`config.mk`:
```
export PLATFORM = ihp-sg13g2
export DESIGN_NAME = word_packer
export DESIGN_NICKNAME = d
export VERILOG_FILES = /design/src/rtl/word_packer.sv
export SDC_FILE = /design/constraint.sdc
export NUM_CORES = 1
export LEC_CHECK = 0
export ABC_AREA = 1
export CELL_PAD_IN_SITES_DETAIL_PLACEMENT = 1
export CELL_PAD_IN_SITES_GLOBAL_PLACEMENT = 2
export CORE_MARGIN = 25
export CORE_UTILIZATION = 40
export CTS_CLUSTER_SIZE = 4
export DETAILED_ROUTE_END_ITERATION = 10
export DONT_BUFFER_PORTS = 1
export PLACE_DENSITY = 0.89
export SETUP_SLACK_MARGIN = 0.02
export SLEW_MARGIN = 0
export SYNTH_ARGS = -nofsm -noshare
export SYNTH_HDL_FRONTEND = slang
export SYNTH_SLANG_ARGS = --single-unit
```
`constraint.sdc`:
```
create_clock -name clk_i -period 1.55 [get_ports clk_i]
set_clock_uncertainty 0.2 [all_clocks]
set_input_delay 0.0775 -clock clk_i [delete_from_list [all_inputs] [get_ports clk_i]]
set_output_delay 0.0775 -clock clk_i [all_outputs]
set_load 0.03 [all_outputs]
```
`src/rtl/word_packer.sv`:
```
// Lane packer: gathers LANES consecutive DATA_W-bit samples from a valid/ready stream into one
// packed word, with selectable lane order, partial-word flush and output back-pressure.
module word_packer #(
  parameter int unsigned DATA_W    = 8,
  parameter int unsigned LANES     = 4,
  parameter bit          MSB_FIRST = 1'b1
) (
  input  logic                         clk_i,
  input  logic                         rst_ni,
  input  logic [DATA_W-1:0]            in_data_i,
  input  logic                         in_valid_i,
  output logic                         in_ready_o,
  input  logic                         flush_i,
  output logic [LANES*DATA_W-1:0]      out_data_o,
  output logic                         out_valid_o,
  input  logic                         out_ready_i,
  output logic [$clog2(LANES+1)-1:0]   out_count_o,
  output logic                         busy_o
);

  localparam int unsigned WordW  = LANES * DATA_W;
  localparam int unsigned CntW   = $clog2(LANES);
  localparam int unsigned CountW = $clog2(LANES + 1);

  localparam logic [CntW-1:0]   LastIdx   = CntW'(LANES - 1);
  localparam logic [CountW-1:0] FullCount = CountW'(LANES);

  if (DATA_W < 1) begin : g_bad_data_w
    $error("word_packer: DATA_W must be at least 1");
  end
  if (LANES < 2) begin : g_bad_lanes
    $error("word_packer: LANES must be at least 2");
  end

  // Bit offset of lane k inside the packed word.
  function automatic int unsigned lane_lsb(input int unsigned k);
    if (MSB_FIRST) begin
      lane_lsb = (LANES - 1 - k) * DATA_W;
    end else begin
      lane_lsb = k * DATA_W;
    end
  endfunction

  logic [WordW-1:0]  acc_q, acc_d;
  logic [CntW-1:0]   cnt_q, cnt_d;
  logic              flush_pend_q, flush_pend_d;
  logic [WordW-1:0]  out_data_q, out_data_d;
  logic              out_valid_q, out_valid_d;
  logic [CountW-1:0] out_count_q, out_count_d;
  logic              live_q;

  logic              slot_free;
  logic              in_fire;
  logic              word_done;
  logic              flush_take;
  logic              flush_exec;
  logic [WordW-1:0]  acc_upd;
  logic [CntW-1:0]   cnt_upd;
  logic [CountW-1:0] fill_upd;

  assign slot_free  = ~out_valid_q | out_ready_i;
  // live_q keeps in_ready low until the first edge after reset release.
  assign in_ready_o = live_q
                    & ~((cnt_q == LastIdx) & ~slot_free)
                    & ~(flush_pend_q & ~slot_free);
  assign in_fire    = in_valid_i & in_ready_o;
  assign word_done  = in_fire & (cnt_q == LastIdx);
  assign flush_take = flush_i & ((cnt_q != '0) | in_fire);
  assign flush_exec = flush_pend_q & slot_free;

  always_comb begin
    acc_upd = acc_q;
    if (in_fire) begin
      for (int unsigned k = 0; k < LANES; k++) begin
        if (cnt_q == CntW'(k)) begin
          acc_upd[lane_lsb(k) +: DATA_W] = in_data_i;
        end
      end
    end
  end

  assign cnt_upd  = cnt_q + CntW'(in_fire);
  assign fill_upd = CountW'(cnt_q) + CountW'(in_fire);

  always_comb begin
    acc_d        = acc_upd;
    cnt_d        = cnt_upd;
    flush_pend_d = flush_pend_q | flush_take;
    out_data_d   = out_data_q;
    out_count_d  = out_count_q;
    out_valid_d  = out_valid_q & ~out_ready_i;

    if (word_done) begin
      // A completed word absorbs any flush request; no empty word follows.
      out_data_d   = acc_upd;
      out_count_d  = FullCount;
      out_valid_d  = 1'b1;
      acc_d        = '0;
      cnt_d        = '0;
      flush_pend_d = 1'b0;
    end else if (flush_exec) begin
      out_data_d   = acc_upd;
      out_count_d  = fill_upd;
      out_valid_d  = 1'b1;
      acc_d        = '0;
      cnt_d        = '0;
      flush_pend_d = 1'b0;
    end
  end

  always_ff @(posedge clk_i or negedge rst_ni) begin
    if (!rst_ni) begin
      acc_q        <= '0;
      cnt_q        <= '0;
      flush_pend_q <= 1'b0;
      out_data_q   <= '0;
      out_valid_q  <= 1'b0;
      out_count_q  <= '0;
      live_q       <= 1'b0;
    end else begin
      acc_q        <= acc_d;
      cnt_q        <= cnt_d;
      flush_pend_q <= flush_pend_d;
      out_data_q   <= out_data_d;
      out_valid_q  <= out_valid_d;
      out_count_q  <= out_count_d;
      live_q       <= 1'b1;
    end
  end

  assign out_data_o  = out_data_q;
  assign out_valid_o = out_valid_q;
  assign out_count_o = out_count_q;
  assign busy_o      = (cnt_q != '0) | flush_pend_q;

endmodule

```
`ihp-sg13g2_excerpts/config.mk`:
```
# From ihp-sg13g2/config.mk (excerpt)
# The design's config.mk overrides what is set with ?=.
export DONT_USE_CELLS += \
sg13g2_lgcp_1 \
sg13g2_sighold \
sg13g2_slgcp_1 \
sg13g2_dfrbp_2
export CORE_MARGIN ?= 17.5
export PLACE_DENSITY ?= 0.65
export MIN_ROUTING_LAYER    ?= Metal2
export MAX_ROUTING_LAYER    ?= Metal5
```
`ihp-sg13g2_excerpts/tech.lef`:
```
# From ihp-sg13g2/lef/sg13g2_tech.lef (excerpt)
LAYER Metal1
  TYPE ROUTING ;
  DIRECTION HORIZONTAL ;
  PITCH 0.42 ;
  WIDTH 0.16 ;
END Metal1
LAYER Metal2
  TYPE ROUTING ;
  DIRECTION VERTICAL ;
  PITCH 0.48 ;
  WIDTH 0.20 ;
END Metal2
LAYER Metal3
  TYPE ROUTING ;
  DIRECTION HORIZONTAL ;
  PITCH 0.42 ;
  WIDTH 0.20 ;
END Metal3
LAYER Metal4
  TYPE ROUTING ;
  DIRECTION VERTICAL ;
  PITCH 0.48 ;
  WIDTH 0.20 ;
END Metal4
LAYER Metal5
  TYPE ROUTING ;
  DIRECTION HORIZONTAL ;
  PITCH 0.42 ;
  WIDTH 0.20 ;
END Metal5
# From ihp-sg13g2/lef/sg13g2_stdcell.lef (excerpt)
SITE CoreSite
  CLASS CORE ;
  SIZE 0.48 BY 3.78 ;
END CoreSite
```
`ihp-sg13g2_excerpts/setRC.tcl`:
```
# From ihp-sg13g2/setRC.tcl (excerpt)
# kohm/um and pF/um, for estimates until the routed wires are extracted.
set_layer_rc -layer Metal2 -resistance 2.53519E-03 -capacitance 1.69121E-04
set_layer_rc -layer Metal3 -resistance 1.54329E-03 -capacitance 1.82832E-04
set_layer_rc -layer Metal4 -resistance 6.31424E-04 -capacitance 1.66454E-04
set_layer_rc -layer Metal5 -resistance 6.84051E-04 -capacitance 8.57431E-05
set_wire_rc -signal -resistance 2.07259E-03 -capacitance 1.73072E-04
set_wire_rc -clock -resistance 2.48603E-03 -capacitance 1.44812E-04
```
`ihp-sg13g2_excerpts/cells.lib`:
```
/* An excerpt, not the whole library; the values are those that the flow read. Cells: for some kinds
   of gate, the type with the most instances after synthesis of run 1. It also covers part of the
   worst setup path after layout of run 1. Delay tables are given for some arcs of that path. The
   other tables are samples, cut to their first index points. Other cells, attributes and tables are
   omitted. */
/* ihp-sg13g2/lib/sg13g2_stdcell_typ_1p20V_25C.lib */
library (sg13g2_stdcell_typ_1p20V_25C) {
  delay_model : table_lookup;
  capacitive_load_unit (1,pf);
  leakage_power_unit : "1pW";
  time_unit : "1ns";
  voltage_unit : "1V";
  input_threshold_pct_fall : 50;
  input_threshold_pct_rise : 50;
  nom_temperature : 25;
  nom_voltage : 1.2;
  output_threshold_pct_fall : 50;
  output_threshold_pct_rise : 50;
  slew_lower_threshold_pct_fall : 20;
  slew_lower_threshold_pct_rise : 20;
  slew_upper_threshold_pct_fall : 80;
  slew_upper_threshold_pct_rise : 80;
  operating_conditions (sg13g2_stdcell_typ_1p20V_25C) {
    process : 1;
    temperature : 25;
    voltage : 1.2;
  }
  lu_table_template (TIMING_DELAY_7x7ds1) {
    variable_1 : input_net_transition;
    variable_2 : total_output_net_capacitance;
  }
  power_lut_template (passive_POWER_7x1ds1) {
    variable_1 : input_transition_time;
  }
  cell (sg13g2_a21oi_1) {
    area : 9.072;
    cell_leakage_power : 114.477;
    pin (Y) {
      direction : "output";
      function : "!((A1*A2)+B1)";
    }
    pin (A1) {
      direction : "input";
      capacitance : 0.00301392;
      rise_capacitance : 0.00298592;
      fall_capacitance : 0.00304192;
    }
    pin (A2) {
      direction : "input";
      capacitance : 0.00304949;
      rise_capacitance : 0.00309582;
      fall_capacitance : 0.00300316;
    }
    pin (B1) {
      direction : "input";
      capacitance : 0.00287829;
      rise_capacitance : 0.0029488;
      fall_capacitance : 0.00280779;
    }
  }
  cell (sg13g2_buf_2) {
    area : 9.072;
    pin (X) {
      direction : "output";
      function : "A";
      timing () {
        related_pin : "A";
        timing_sense : positive_unate;
        timing_type : combinational;
        cell_fall (TIMING_DELAY_7x7ds1) {
          index_1 ("0.0186, 0.0966, 0.174, 0.3294, 0.6408, 1.263, 2.5074");
          index_2 ("0.001, 0.0468, 0.078, 0.1296, 0.216, 0.36, 0.6");
          values ( \
            "0.0610477, 0.122568, 0.157706, 0.215185, 0.311077, 0.470558, 0.736255", \
            "0.0973287, 0.160149, 0.195372, 0.252816, 0.348678, 0.508213, 0.773823", \
            "0.121182, 0.185907, 0.221283, 0.278717, 0.374545, 0.533945, 0.799671", \
            "0.154834, 0.224317, 0.259635, 0.317004, 0.4127, 0.572011, 0.837483", \
            "0.200369, 0.278554, 0.314848, 0.371552, 0.466412, 0.625818, 0.890958", \
            "0.25536, 0.348347, 0.386094, 0.442896, 0.537948, 0.696205, 0.961124", \
            "0.323575, 0.436744, 0.478766, 0.539276, 0.635419, 0.794093, 1.05872" \
          );
        }
      }
    }
    pin (A) {
      direction : "input";
      capacitance : 0.00261926;
      rise_capacitance : 0.002663;
      fall_capacitance : 0.00257552;
    }
  }
  cell (sg13g2_dfrbpq_1) {
    area : 48.9888;
    cell_leakage_power : 510.516;
    pin (Q) {
      direction : "output";
      function : "IQ";
    }
    pin (CLK) {
      direction : "input";
      capacitance : 0.00276968;
      rise_capacitance : 0.00296935;
      fall_capacitance : 0.00253673;
      internal_power () {
        rise_power (passive_POWER_7x1ds1) {
          index_1 ("0.0186, 0.0966");
          values ( \
            "0.0110468, 0.0106605" \
          );
        }
      }
    }
    pin (D) {
      direction : "input";
      capacitance : 0.00141962;
      rise_capacitance : 0.00140953;
      fall_capacitance : 0.00142972;
    }
    pin (RESET_B) {
      direction : "input";
      capacitance : 0.00508666;
      rise_capacitance : 0.00509659;
      fall_capacitance : 0.00507838;
    }
    ff (IQ,IQN) {
      clear : "RESET_B'";
      clocked_on : "CLK";
      next_state : "D";
    }
  }
  cell (sg13g2_inv_1) {
    area : 5.4432;
    cell_leakage_power : 63.0032;
    pin (Y) {
      direction : "output";
      function : "!(A)";
    }
    pin (A) {
      direction : "input";
      capacitance : 0.00286745;
      rise_capacitance : 0.0029192;
      fall_capacitance : 0.00281571;
    }
  }
  cell (sg13g2_inv_2) {
    area : 7.2576;
    pin (Y) {
      direction : "output";
      function : "!(A)";
      timing () {
        related_pin : "A";
        timing_sense : negative_unate;
        timing_type : combinational;
        cell_rise (TIMING_DELAY_7x7ds1) {
          index_1 ("0.0186, 0.0966, 0.174, 0.3294, 0.6408, 1.263, 2.5074");
          index_2 ("0.001, 0.0468, 0.078, 0.1296, 0.216, 0.36, 0.6");
          values ( \
            "0.0178818, 0.0843021, 0.127549, 0.198992, 0.318416, 0.517816, 0.849262", \
            "0.0336635, 0.126716, 0.171697, 0.243441, 0.362913, 0.562381, 0.893961", \
            "0.0413265, 0.160105, 0.210484, 0.285225, 0.40538, 0.604393, 0.936297", \
            "0.0504743, 0.212087, 0.275556, 0.362528, 0.490817, 0.692684, 1.02415", \
            "0.0607632, 0.287058, 0.372857, 0.486796, 0.641531, 0.862875, 1.20346", \
            "0.0707555, 0.383972, 0.507, 0.661913, 0.86813, 1.14253, 1.5285", \
            "0.0768273, 0.504002, 0.678295, 0.903117, 1.18919, 1.56176, 2.05379" \
          );
        }
      }
    }
    pin (A) {
      direction : "input";
      capacitance : 0.00567488;
      rise_capacitance : 0.0057764;
      fall_capacitance : 0.00557335;
    }
  }
  cell (sg13g2_nand2_1) {
    area : 7.2576;
    cell_leakage_power : 81.2456;
    pin (Y) {
      direction : "output";
      function : "!(A*B)";
    }
    pin (A) {
      direction : "input";
      capacitance : 0.00288593;
      rise_capacitance : 0.00292764;
      fall_capacitance : 0.00284422;
    }
    pin (B) {
      direction : "input";
      capacitance : 0.00297812;
      rise_capacitance : 0.00309603;
      fall_capacitance : 0.0028602;
    }
  }
  cell (sg13g2_nand3_1) {
    area : 9.072;
    pin (Y) {
      direction : "output";
      function : "!(A*B*C)";
      timing () {
        related_pin : "B";
        timing_sense : negative_unate;
        timing_type : combinational;
        cell_fall (TIMING_DELAY_7x7ds1) {
          index_1 ("0.0186, 0.0966, 0.174, 0.3294, 0.6408, 1.263, 2.5074");
          index_2 ("0.001, 0.0234, 0.039, 0.0648, 0.108, 0.18, 0.3");
          values ( \
            "0.0533148, 0.188643, 0.281644, 0.435409, 0.692412, 1.12095, 1.83511", \
            "0.0793009, 0.223065, 0.316535, 0.470481, 0.727995, 1.15692, 1.87092", \
            "0.0964369, 0.254611, 0.349713, 0.504202, 0.761771, 1.19054, 1.9057", \
            "0.119542, 0.308527, 0.411013, 0.569884, 0.82877, 1.25777, 1.97299", \
            "0.151558, 0.395689, 0.514605, 0.689952, 0.960926, 1.39386, 2.10871", \
            "0.19783, 0.52577, 0.675432, 0.886294, 1.19177, 1.65365, 2.38264", \
            "0.268195, 0.709684, 0.911292, 1.18024, 1.55747, 2.09096, 2.88425" \
          );
        }
      }
    }
    pin (A) {
      direction : "input";
      capacitance : 0.00287977;
      rise_capacitance : 0.00291574;
      fall_capacitance : 0.0028438;
    }
    pin (B) {
      direction : "input";
      capacitance : 0.00300949;
      rise_capacitance : 0.00311491;
      fall_capacitance : 0.00290407;
    }
    pin (C) {
      direction : "input";
      capacitance : 0.00297917;
      rise_capacitance : 0.00310025;
      fall_capacitance : 0.00285809;
    }
  }
  cell (sg13g2_nor2_1) {
    area : 7.2576;
    cell_leakage_power : 82.9235;
    pin (Y) {
      direction : "output";
      function : "!(A+B)";
    }
    pin (A) {
      direction : "input";
      capacitance : 0.00304068;
      rise_capacitance : 0.00301218;
      fall_capacitance : 0.00306918;
    }
    pin (B) {
      direction : "input";
      capacitance : 0.00291906;
      rise_capacitance : 0.00299277;
      fall_capacitance : 0.00284534;
    }
  }
}
```
After elaboration in Yosys (flattened, before gate mapping)
Index checks and enable logic that the tools add are counted.
W data, S select, Z words.
{"block": "word_totals", "output_inout_bits": 38, "input_bits": 13, "word_cells": 50, "register_bits": 72}
{"block": "classes", "n_eq_ne": 3, "n_mux": 17, "bitwise": 18, "addsub": 2, "n_reduce_logical": 3}
{"op": "$mux W32", "n": 5}
{"op": "$mux W8", "n": 4}
{"op": "$and A1 B1 Y1", "n": 9}
{"op": "$mux W3", "n": 2}
{"op": "$not A1 Y1", "n": 5}
{"op": "$eq A2 B2 Y1 const B", "n": 2}
{"op": "$mux W1", "n": 4}
{"op": "$mux W2", "n": 2}
{"op": "$or A1 B1 Y1", "n": 4}
{"op": "$reduce_bool A2 Y1", "n": 2}
{"op": "$add A2 B1 Y3", "n": 1}
{"op": "$add A2 B1 Y2", "n": 1}
{"op": "$eq A2 B1 Y1 const B", "n": 1}
{"op": "$logic_not A2 Y1", "n": 1}

Longest topological paths before layout
Gate-level depths: netlist of run 1.
{"block": "logic_depth", "depth_word": 13, "mapped_depth": 10, "mapped_depth_nobuf": 9}

Worst setup path before layout of run 1
OpenSTA, ideal clock, no wires.
{"block": "synth_timing", "kind": "flip-flop to flip-flop", "from": "register out_valid_q, in the netlist out_valid_o", "to": "register out_data_q[29], in the netlist out_data_o[29]", "synth_period_minus_slack_ps": 1297, "setup_ps": 117, "required_time_ps": 1233, "n_path_buf": 2, "setup_slack_ps": 253, "stages_incl_launch_ff": 11, "arrival_ps": 980, "path_cell_list": "dfrbpq_1 inv_2 nor2_2 nor2b_1 nor3_2 buf_8 nand3_1 buf_2 nand2_1 nand3_1 nand2_1"}
{"block": "synth_via", "elab_chain_len": 11, "word_cells_on_any_way": 16, "classes_between": "mux: 3; bitwise: 12; reduce/logical: 1"}
{"element": "start, declared", "line_no": "48", "source": "logic out_valid_q, out_valid_d;"}
{"element": "start signal, assigned", "line_no": "125", "source": "out_valid_q <= out_valid_d;"}
{"element": "$not A1 Y1 (*)", "line_no": "61", "source": "assign slot_free = ~out_valid_q | out_ready_i;"}
{"element": "$or A1 B1 Y1 (*)", "line_no": "61"}
{"element": "$not A1 Y1", "line_no": "64, 65"}
{"element": "$and A1 B1 Y1", "line_no": "64", "source": "& ~((cnt_q == LastIdx) & ~slot_free)"}
{"element": "$not A1 Y1", "line_no": "64"}
{"element": "$and A1 B1 Y1", "line_no": "64"}
{"element": "$and A1 B1 Y1", "line_no": "65", "source": "& ~(flush_pend_q & ~slot_free);"}
{"element": "$and A1 B1 Y1", "line_no": "66", "source": "assign in_fire = in_valid_i & in_ready_o;"}
{"element": "$mux W32", "line_no": "73", "source": "if (in_fire) begin"}
{"element": "$mux W32", "line_no": "101", "source": "end else if (flush_exec) begin"}
{"element": "$mux W32", "line_no": "93", "source": "if (word_done) begin"}
{"element": "end signal, assigned", "line_no": "124", "source": "out_data_q <= out_data_d;"}
{"element": "end, declared", "line_no": "47", "source": "logic [WordW-1:0] out_data_q, out_data_d;"}
Every way passes the cells marked *; elsewhere a longest branch is shown, timed or not. The select of a mux whose other input is x is not followed.
A chain may end at the register's enable or synchronous reset.

Final worst setup path of run 1
{"block": "layout_timing", "from": "register cnt_q[0]", "to": "output busy_o"}
{"block": "layout_via", "elab_chain_len": 2}
{"element": "start, declared", "line_no": "45", "source": "logic [CntW-1:0] cnt_q, cnt_d;"}
{"element": "start signal, assigned", "line_no": "122", "source": "cnt_q <= cnt_d;"}
{"element": "$reduce_bool A2 Y1", "line_no": "134", "source": "assign busy_o = (cnt_q != '0) | flush_pend_q;"}
{"element": "$or A1 B1 Y1", "line_no": "134"}
{"element": "end, declared", "line_no": "18", "source": "output logic busy_o"}
Every way passes these cells.

Use of the excerpt's cells after synthesis of run 1
{"cell_type": "nand2_1", "n": 99, "area_um2": 718.5}
{"cell_type": "dfrbpq_1", "n": 72, "area_um2": 3527.2}
{"cell_type": "inv_1", "n": 47, "area_um2": 255.8}
{"cell_type": "nor2_1", "n": 44, "area_um2": 319.3}
{"cell_type": "nand3_1", "n": 29, "area_um2": 263.1}
{"cell_type": "a21oi_1", "n": 11, "area_um2": 99.8}
{"cell_type": "buf_2", "n": 4, "area_um2": 36.3}
{"cell_type": "inv_2", "n": 2, "area_um2": 14.5}
{"cell_type": "types not in the excerpt (15)", "n": 73, "area_um2": 812.9}
{"cell_type": "total", "n": 381, "area_um2": 6047.4}

Slew, load and delay along the final worst setup path of run 1
Extracted parasitics: loads include the wires, and delays are computed at the effective capacitance, not at the whole load.
{"block": "layout_launch", "kind": "flip-flop to output port", "launch_clock_arrival_ns": 0.3434}
{"cell_type": "dfrbpq_1", "pins": "CLK -> Q", "edges": "rise -> fall", "wire_delay_in_ns": 0.0000, "input_slew_ns": 0.0340, "fanout": 2, "load_cap_pF": 0.0066, "cell_delay_ns": 0.1754, "out_arrival_ns": 0.5188}
{"cell_type": "buf_1", "pins": "A -> X", "edges": "fall -> fall", "wire_delay_in_ns": 0.0000, "input_slew_ns": 0.0295, "fanout": 5, "load_cap_pF": 0.0305, "cell_delay_ns": 0.1282, "out_arrival_ns": 0.6470}
{"cell_type": "inv_2", "pins": "A -> Y", "edges": "fall -> rise", "wire_delay_in_ns": 0.0006, "input_slew_ns": 0.1001, "fanout": 7, "load_cap_pF": 0.0306, "cell_delay_ns": 0.0947, "out_arrival_ns": 0.7423}
{"cell_type": "buf_2", "pins": "A -> X", "edges": "rise -> rise", "wire_delay_in_ns": 0.0002, "input_slew_ns": 0.0824, "fanout": 7, "load_cap_pF": 0.0386, "cell_delay_ns": 0.1448, "out_arrival_ns": 0.8872}
{"cell_type": "nand3_1", "pins": "B -> Y", "edges": "rise -> fall", "wire_delay_in_ns": 0.0003, "input_slew_ns": 0.0881, "fanout": 2, "load_cap_pF": 0.0091, "cell_delay_ns": 0.1283, "out_arrival_ns": 1.0159}
{"cell_type": "buf_2", "pins": "A -> X", "edges": "fall -> fall", "wire_delay_in_ns": 0.0001, "input_slew_ns": 0.1005, "fanout": 1, "load_cap_pF": 0.0334, "cell_delay_ns": 0.1427, "out_arrival_ns": 1.1587}
{"block": "layout_capture", "arrival_ns": 1.1591, "required_time_ns": 1.2725, "setup_slack_ns": 0.1134}

==> results of run 1 <==
-- critical path: stages (launching register included) --
cell      delay, ps
dfrbpq_1        180
buf_1           130
inv_2            90
buf_2           140
nand3_1         130
buf_2           140
-- through the flow --
step	total power [µW]	hold WS, ps	TNS (ps)
finish	6620	47.3	0
global route	6990	36.4	-22.7
CTS	6560	-319	0
detailed placement	5230	15.7	0
global placement	5180	14.4	0
floorplan	4830	-25.5	0
-- layout make-up --
cell class / count / area, µm²
clock buffer: 17 / 392
timing repair buffer: 60 / 697
tie: 1 / 7.26
fill: 1015 / 7910
inverter: 49 / 279
sequential: 72 / 3530
clock inverter: 8 / 43.5
multi-input combinational: 236 / 1950
-- placed cells by master (no fill, tap or decap), drive strengths merged --
| cell | instances |
|---|---|
| dfrbpq | 72 |
| and2 | 1 |
| nand4 | 24 |
| xnor2 | 1 |
| o21ai | 1 |
| buf | 65 |
| nand2b | 2 |
| inv | 57 |
| dlygate4sd3 | 12 |
| nor2b | 9 |
| a21o | 1 |
| nand2 | 101 |
| nand3 | 29 |
| nor2 | 46 |
| nor3 | 10 |
| tiehi | 1 |
| a21oi | 11 |
-- state kept, by name (all words and copies together), names as in the netlist --
name / cells
cnt_q: 2
out_count_o: 3
flush_pend_q: 1
out_valid_o: 1
live_q: 1
acc_q: 32
out_data_o: 32
-- final timing paths --
check	startpoint	endpoint	depth (start not counted)
setup / recovery	cnt_q[0]	busy_o	5
hold / removal	flush_i	flush_pend_q	3
setup reg to reg	out_valid_o	out_data_o[26]	10
hold reg to reg	acc_q[6]	acc_q[6]	2
max in group asynchronous	rst_ni	out_data_o[8]	2
min in group asynchronous	rst_ni	acc_q[25]	2
-- power groups by stage --
stage                     clock network (µW)  logic [µW]  registers (µW)
after floorplan                            0        1010            3830
after global placement                     0        1270            3910
after detailed placement                   0        1320            3910
after CTS                               1330        1350            3890
after global routing                    1410        1660            3920
final                                   1300        1460            3850
-- timing repair --
item	CTS	global route
endpoints found under the hold margin	134	72
setup endpoints to repair	1	34
pin swaps	0	5
gates resized for setup	1	22
hold buffers	11	2
setup buffers	0	8
-- cells by family after synthesis --
family	after synthesis
buffers and inverters	72
AND/OR/NAND/NOR	222
flip-flops	72
other	1
XOR/XNOR	1
AO/OA/AOI/OAI	13
-- layer usage --
metal / vias to the layer above / track usage / part of all wire
Metal5: - / 0 / 0
Metal4: 0 / 0 / 0.0090
Metal3: 20 / 0.0869 / 0.45
Metal2: 1182 / 0.139 / 0.54
Metal1: 1377 / - / -
==> qor.yml, run 1 <==
outcome:
  status: "complete, but fails checks"
  violations: "fanout limit"
synth:
  ys_warn_count: 1
  ys_seq_area_frac: 0.583
  synth-compound-area-share: 0.0201
  netlist_top_cells_area: "dfrbpq_1, nand2_1, nor2_1"
  synth_xor_area_frac: 0.00240
  synth_commonest_cells: "nand2_1, dfrbpq_1, inv_1"
  synthDistinctLibCells: 23
  synth_comb_area_leader: "simple AND/OR/NAND/NOR gates"
  yosysMostFrequentCell: "nand2_1"
  syn_inst: 381
  avgSynthCellArea_um2: 15.9
  synth_top_area_cell: "dfrbpq_1"
  syn_nets: 394
  netlist_area_um2: 6050
  ys_seq_elements: 72
  ys.flop_type: "dfrbpq_1"
  yosys.area_share.simple: 0.300
  yosys-mux-area-fraction: 0
  synth_top_area_share: 0.583
power_and_ir_drop:
  power_frac_seq: 0.583
  comb_power_share: 0.221
  p_leak_uw: 0.489
  power.share.switching: 0.284
  p_int_uw: 4740
  clock_power_share: 0.197
  p_sw_uw: 1880
  p_per_area_nw_per_um2: 959
  vdd_drop_max_v: 0.00949
floorplan:
  row_count: 32
  initial_utilization: 0.408
  die_y_um: 173
  die_w_um: 173
  ios: 51
  tap-cell-count: 0
  core_region_area_um2: 14800
  dieArea_um2: 29900
worst_setup_path:
  crit_fanout: 7
  r2r_slack_ps: 130
  cp-end-kind: "output port"
  critical_path_class: "flop to output port"
  cp.required_ps: 1270
  crit_arrival_ps: 1160
  critPathLaunchType: "flop"
final_layout:
  nNetsFinal: 450
  final_cell_area_um2: 6900
  final_core_util: 0.466
  num_antenna_cells: 0
  synthToLayoutAreaGrowth_pct: 14.1
  stdcell_count: 443
  drive_above_1_share: 0.106
cts:
  clock_path_buffers: 2
  cts_tree: "done"
  worstSkewPairLatency_ps: 340
  cts-htree-levels: 4
  cts.clk_slew.worst_paths_ps: 30
  clkSinkCount: 72
  cts_root_buf: "buf_4"
  numCtsBuffers: 17
placement:
  io_buffers: 0
  dp_hpwl_um: 8600
  dp_cells: 398
  dp_slack_ps: 53.9
  placed_cell_area_um2: 6070
  routabilityCongestion: 0.538
drt:
  metal3_wirelength_um: 5430
  num_vias: 2579
  wl_per_cell_um: 27.2
  wl_um: 12000
  via_per_inst: 5.82
  drt_iter0_drc: 122
  firstDrtPassIters: 4
  wl_metal4_um: 108
  ant_nets: 0
  drcViolationCount: 0
  wl_metal2_um: 6490
grt:
  grt_overflow: 0
  groute.usage.overall: 0.0550
  antenna_found_initial: 0
  grt_pass1_wl_um: 18400
  first_global_vias: 2681
  grt_max_degree: 73
timing:
  hold_viol: 0
  postLayoutSetupSlackWorst_ps: 113
  drv_fanout: 2
  timing.fmax_mhz: 696
  fin_crit_ps: 1440
  fin_crit_sh: 0.927
  slew_violations: 0
  maxSlewHeadroom: 0.870
  rsz0062_at_grt: "true"
  setup_viol: 0
  max_slew.worst_pin.slew_ps: 326
flow_run:
  maxCapViolations: 0
hold_path:
  min_path_type: "input port to flop"
Note: power is estimated with default switching activity, not from simulation.
==> run 2: changes to the inputs <==
--- a/config.mk
+++ b/config.mk
@@ -6,14 +6,12 @@
 export NUM_CORES = 1
 export LEC_CHECK = 0
 export ABC_AREA = 1
-export CELL_PAD_IN_SITES_DETAIL_PLACEMENT = 1
-export CELL_PAD_IN_SITES_GLOBAL_PLACEMENT = 2
 export CORE_MARGIN = 25
-export CORE_UTILIZATION = 40
+export CORE_UTILIZATION = 50
 export CTS_CLUSTER_SIZE = 4
 export DETAILED_ROUTE_END_ITERATION = 10
 export DONT_BUFFER_PORTS = 1
-export PLACE_DENSITY = 0.89
+export PLACE_DENSITY = 0.77
 export SETUP_SLACK_MARGIN = 0.02
 export SLEW_MARGIN = 0
 export SYNTH_ARGS = -nofsm -noshare
==> constraint.sdc (replaced) <==
create_clock -name clk_i -period 1.55 [get_ports clk_i]
set_clock_uncertainty 0.2 [all_clocks]
set_input_delay 0.155 -clock clk_i [delete_from_list [all_inputs] [get_ports clk_i]]
set_output_delay 0.155 -clock clk_i [all_outputs]
set_load 0.03 [all_outputs]
==> qor.yml, run 2 (same netlist as run 1, synthesis figures left out) <==
outcome:
  status: "complete, but fails checks"  # unchanged
  violations: "hold timing, fanout limit"  # was fanout limit
power_and_ir_drop:
  vdd_drop_max_v: 0.00928  # was 0.00949 V
  power.share.switching: 0.281  # was 0.284
  p_per_area_nw_per_um2: 967  # was 959 nW/µm²
  p_sw_uw: 1820  # was 1880 µW
  p_int_uw: 4660  # was 4740 µW
  p_leak_uw: 0.333  # was 0.489 µW
  power_frac_seq: 0.597  # was 0.583
  p_total_uw: 6480  # was 6620 µW
  comb_power_share: 0.204  # was 0.221
  clock_power_share: 0.199  # was 0.197
grt:
  first_global_vias: 2582  # was 2681
  grt_max_degree: 73  # unchanged
  grt_overflow: 0  # unchanged
  grt_pass1_wl_um: 17400  # was 18400 µm
  antenna_found_initial: 0  # unchanged
  groute.usage.overall: 0.0614  # was 0.0550
cts:
  numCtsBuffers: 17  # unchanged
  cts-htree-levels: 4  # unchanged
  cts_root_buf: "buf_4"  # unchanged
  worstSkewPairLatency_ps: 330  # was 340 ps
  cts_tree: "done"  # unchanged
  holdBufCountCts: 11  # unchanged
  clkSinkCount: 72  # unchanged
  cts.clk_slew.worst_paths_ps: 30  # about the same
  clock_path_buffers: 2  # unchanged
timing:
  timing.fmax_mhz: 699  # was 696 MHz
  rsz0062_at_grt: "true"  # unchanged
  setup_viol: 0  # unchanged
  drv_fanout: 1  # was 2
  timing.hold.ws_ps: -263  # was 47.3 ps
  slew_violations: 0  # unchanged
  fin_crit_sh: 0.924  # was 0.927
  final.setup.tns_ps: 0  # unchanged
  max_slew.worst_pin.slew_ps: 333  # was 326 ps
  maxSlewHeadroom: 0.867  # was 0.870
  fin_crit_ps: 1430  # was 1440 ps
  hold_viol: 72  # was 0
final_layout:
  nFillCells: 649  # was 1015
  drive_above_1_share: 0.0855  # was 0.106
  final_cell_area_um2: 6700  # was 6900 µm²
  final_common_cell: "nand2_1"  # unchanged
  multi_input_area_um2: 1950  # about the same
  synthToLayoutAreaGrowth_pct: 10.8  # was 14.1%
  num_antenna_cells: 0  # unchanged
  layout_common_cells: "nand2_1, dfrbpq_1, inv_1"  # unchanged
  nNetsFinal: 440  # was 450
  regArea_um2: 3530  # unchanged
floorplan:
  die_y_um: 160  # was 173 µm
  dieArea_um2: 25600  # was 29900 µm²
  core_region_area_um2: 11600  # was 14800 µm²
  ios: 51  # unchanged
  initial_utilization: 0.522  # was 0.408
  tap-cell-count: 0  # unchanged
  row_count: 28  # was 32
  die_w_um: 160  # was 173 µm
placement:
  io_buffers: 0  # unchanged
  dp_hpwl_um: 8110  # was 8600 µm
  placed_cell_area_um2: 6050  # was 6070 µm²
  routabilityCongestion: 0.546  # was 0.538
drt:
  wl_per_cell_um: 25.8  # was 27.2 µm
  num_vias: 2515  # was 2579
  firstDrtPassIters: 4  # unchanged
  drcViolationCount: 0  # unchanged
  drt_iter0_drc: 155  # was 122
  wl_um: 11200  # was 12000 µm
  via_per_inst: 5.81  # was 5.82
  ant_nets: 0  # unchanged
worst_setup_path:
  critPathLaunchType: "flop"  # unchanged
  crit_fanout: 8  # was 7
  critical_path_class: "flop to flop"  # was flop to output port
  cp.required_ps: 1550  # was 1270 ps
  crit_arrival_ps: 1440  # was 1160 ps
  cp-end-kind: "flop"  # was output port
flow_run:
  maxCapViolations: 0  # unchanged
hold_path:
  min_path_type: "input port to async pin"  # was input port to flop
[run 2: layout make-up]
type / instances / share of cell area
Timing Repair Buffer: 50 / 0.0761
Clock buffer: 17 / 0.0585
Multi-Input combinational cell: 236 / 0.291
Inverter: 49 / 0.0406
Clock inverter: 8 / 0.00650
Tie cell: 1 / 0.00108
Sequential cell: 72 / 0.526
[run 2: path summary, 6_finish.rpt]
check / start / end / slack (ps) / depth (start not counted)
min: rst_ni / acc_q[28] / -260 / 0
min in group clk_i: acc_q[6] / acc_q[6] / 80 / 2
max: out_valid_o / out_data_o[23] / 120 / 10
max reg2reg: out_valid_o / out_data_o[23] / 120 / 10
min reg2reg: acc_q[6] / acc_q[6] / 80 / 2
max in group asynchronous: rst_ni / out_data_o[17] / 1370 / 0
[run 2: power by group through the flow]
stage	registers (µW)	logic, µW	clock network, µW
2_1_floorplan	3830	1010	0
3_3_place_gp	3900	1230	0
3_5_place_dp	3920	1270	0
4_1_cts	3900	1300	1310
5_1_grt	3930	1510	1390
6_report	3870	1320	1290
[run 2: timing repair]
| item | 4_1_cts | 5_1_grt |
|---|---|---|
| setup endpoints to repair | 0 | 16 |
| resized for setup | 0 | 6 |
| hold endpoints to repair | 125 | 72 |
| setup buffers | 0 | 2 |
[run 2: per-layer routing]
metal,track usage,vias to the layer above,wire length (µm)
Metal1,-,1358,-
Metal2,0.152,1122,5900
Metal3,0.0991,35,5000
Metal4,0.000523,0,260
Metal5,0,-,0
[run 2: worst max-delay path: stages (launching register included)]
cell and delay (ps):
dfrbpq_1 180, inv_2 30, nor2_2 40, nor2b_1 90, nor3_2 120, buf_8 110
nand3_1 120, buf_1 180, nand2_1 70, nand3_1 110, nand2_1 60
[run 2: stage by stage]
stage	setup slack (ps)	std cells	hold WS, ps	util
after global placement	146	395	63.6	0.522
after global routing	4.87	433	-248	0.578
after floorplan	253	381	52.0	-
after detailed placement	145	395	67.1	0.522
after CTS	59.3	431	-233	0.575
final	118	433	-263	0.578
==> run 3: changes to the inputs <==
--- a/config.mk
+++ b/config.mk
@@ -6,6 +6,7 @@
 export NUM_CORES = 1
 export LEC_CHECK = 0
 export ABC_AREA = 1
+export CORE_ASPECT_RATIO = 1.75
 export CORE_MARGIN = 25
 export CORE_UTILIZATION = 50
 export CTS_CLUSTER_SIZE = 4
@@ -13,7 +14,7 @@
 export DONT_BUFFER_PORTS = 1
 export PLACE_DENSITY = 0.77
 export SETUP_SLACK_MARGIN = 0.02
-export SLEW_MARGIN = 0
+export SLEW_MARGIN = 5
 export SYNTH_ARGS = -nofsm -noshare
 export SYNTH_HDL_FRONTEND = slang
 export SYNTH_SLANG_ARGS = --single-unit
==> qor.yml, run 3 (same netlist as run 1, synthesis figures left out) <==
outcome:
  status: "complete, but fails checks"  # unchanged
  violations: "hold timing, fanout limit"  # unchanged
grt:
  grtUsagemetal3: 0.0849  # was 0.0991
  first_global_vias: 2579  # was 2582
  grt_use_metal4: 0.000174  # was 0.000523
  antenna_found_initial: 0  # unchanged
  top_usage_layer: "Metal2"  # unchanged
  groute.usage.overall: 0.0612  # was 0.0614
  grt_use_metal2: 0.169  # was 0.152
  grt_overflow: 0  # unchanged
  grt_max_degree: 73  # unchanged
  grt_pass1_wl_um: 17300  # was 17400 µm
floorplan:
  dieArea_um2: 26000  # was 25600 µm²
  die_w_um: 133  # was 160 µm
  row_count: 38  # was 28
  die_y_um: 195  # was 160 µm
  initial_utilization: 0.510  # was 0.522
  tap-cell-count: 0  # unchanged
  core_region_area_um2: 11900  # was 11600 µm²
  ios: 51  # unchanged
power_and_ir_drop:
  p_sw_uw: 1950  # was 1820 µW
  comb_power_share: 0.191  # was 0.204
  p_leak_uw: 0.342  # was 0.333 µW
  clock_power_share: 0.291  # was 0.199
  p_int_uw: 5530  # was 4660 µW
  p_per_area_nw_per_um2: 1050  # was 967 nW/µm²
  power.share.switching: 0.260  # was 0.281
  power_frac_seq: 0.518  # was 0.597
  vdd_drop_max_v: 0.0102  # was 0.00928 V
drt:
  via_per_inst: 5.93  # was 5.81
  num_vias: 2573  # was 2515
  wl_per_cell_um: 25.4  # was 25.8 µm
  drcViolationCount: 0  # unchanged
  firstDrtPassIters: 4  # unchanged
  drt_iter0_drc: 140  # was 155
  ant_nets: 0  # unchanged
  wl_um: 11000  # was 11200 µm
timing:
  maxSlewHeadroom: 0.857  # was 0.867
  timing.hold.ws_ps: -230  # was -263 ps
  final.setup.tns_ps: 0  # unchanged
  max_slew.worst_pin.slew_ps: 358  # was 333 ps
  postLayoutSetupSlackWorst_ps: 92.1  # was 118 ps
  hold_viol: 72  # unchanged
  timing.fmax_mhz: 686  # was 699 MHz
  slew_violations: 0  # unchanged
  setup_viol: 0  # unchanged
  drv_fanout: 1  # unchanged
  fin_crit_ps: 1460  # was 1430 ps
  rsz0062_at_grt: "false"  # was true
  fin_crit_sh: 0.941  # was 0.924
cts:
  cts.clk_slew.worst_paths_ps: 30  # about the same
  cts_tree: "done"  # unchanged
  holdBufCountCts: 11  # unchanged
  clkSinkCount: 72  # unchanged
  cts_root_buf: "buf_8"  # was buf_4
  cts-htree-levels: 4  # unchanged
  numCtsBuffers: 17  # unchanged
  clock_path_buffers: 2  # unchanged
  worstSkewPairLatency_ps: 290  # was 330 ps
placement:
  dp_cells: 395  # unchanged
  io_buffers: 0  # unchanged
  dp_hpwl_um: 7900  # was 8110 µm
  routabilityCongestion: 0.504  # was 0.546
  dp_slack_ps: 27.1  # was 145 ps
worst_setup_path:
  reg2reg_depth: 9  # was 10
  r2r_slack_ps: 90  # was 120 ps
  cp.required_ps: 1520  # was 1550 ps
  crit_fanout: 8  # unchanged
  critPathLaunchType: "flop"  # unchanged
  critical_path_class: "flop to flop"  # unchanged
  cp-end-kind: "flop"  # unchanged
  crit_arrival_ps: 1430  # was 1440 ps
final_layout:
  multi_input_area_um2: 1950  # unchanged
  nNetsFinal: 441  # was 440
  stdcell_count: 434  # was 433
  num_antenna_cells: 0  # unchanged
  synthToLayoutAreaGrowth_pct: 18.0  # was 10.8%
  final_common_cell: "nand2_1"  # unchanged
  regArea_um2: 3530  # unchanged
  layout_common_cells: "nand2_1, dfrbpq_1, inv_1"  # unchanged
  drive_above_1_share: 0.0968  # was 0.0855
  final_core_util: 0.602  # was 0.578
  nFillCells: 616  # was 649
hold_path:
  min_path_type: "input port to async pin"  # unchanged
flow_run:
  maxCapViolations: 0  # unchanged
[run 3: metal layers]
layer | vias to the layer above | routed length [µm] | part of all wire
Metal4 | 0 | 355 | 0.032
Metal3 | 50 | 4330 | 0.39
Metal1 | 1355 | - | -
Metal5 | - | 0 | 0
Metal2 | 1168 | 6340 | 0.57
[run 3: power groups by stage]
stage	logic (µW)	clock network, µW	registers (µW)
6_report	1430	2180	3870
5_1_grt	1610	2290	3920
4_1_cts	1390	2210	3890
3_5_place_dp	1310	0	3910
3_3_place_gp	1270	0	3910
2_1_floorplan	1010	0	3830
[run 3: final cells by class]
cell class              count  area share
clock buffers              17       0.105
repair buffers             51      0.0821
flip-flops and latches     72       0.494
clock inverters             8     0.00610
tie cells                   1     0.00102
multi-input cells         236       0.273
inverters                  49      0.0386
[run 3: path summary, 6_finish.rpt]
path | to | from
setup / recovery | out_data_o[26] | flush_pend_q
hold / removal | out_data_o[4] | rst_ni
setup reg to reg | out_data_o[26] | flush_pend_q
hold reg to reg | acc_q[5] | acc_q[5]
max in group asynchronous | acc_q[15] | rst_ni
min in group clk_i | cnt_q[1] | in_valid_i
[run 3: timing repair]
action,CTS,global route
setup buffers,0,3
gates cloned,0,0
endpoints found under the setup margin,1,29
resized for setup,5,8
pin swaps,0,3
endpoints found under the hold margin,102,72
[run 3: per-stage QoR]
step | total power, µW | instance area (µm²)
floorplan | 4830 | 6050
global placement | 5180 | 6090
detailed placement | 5230 | 6090
CTS | 7490 | 7090
global route | 7820 | 7140
finish | 7470 | 7140
[run 3: worst max-delay path, stage by stage, from the launching register on]
cell      delay, ps
dfrbpq_1        190
a21oi_1          90
nor2b_1          70
nor3_2          120
buf_2           130
buf_2           120
buf_4           120
nand4_1         160
nand3_1         100
nand2_1          50
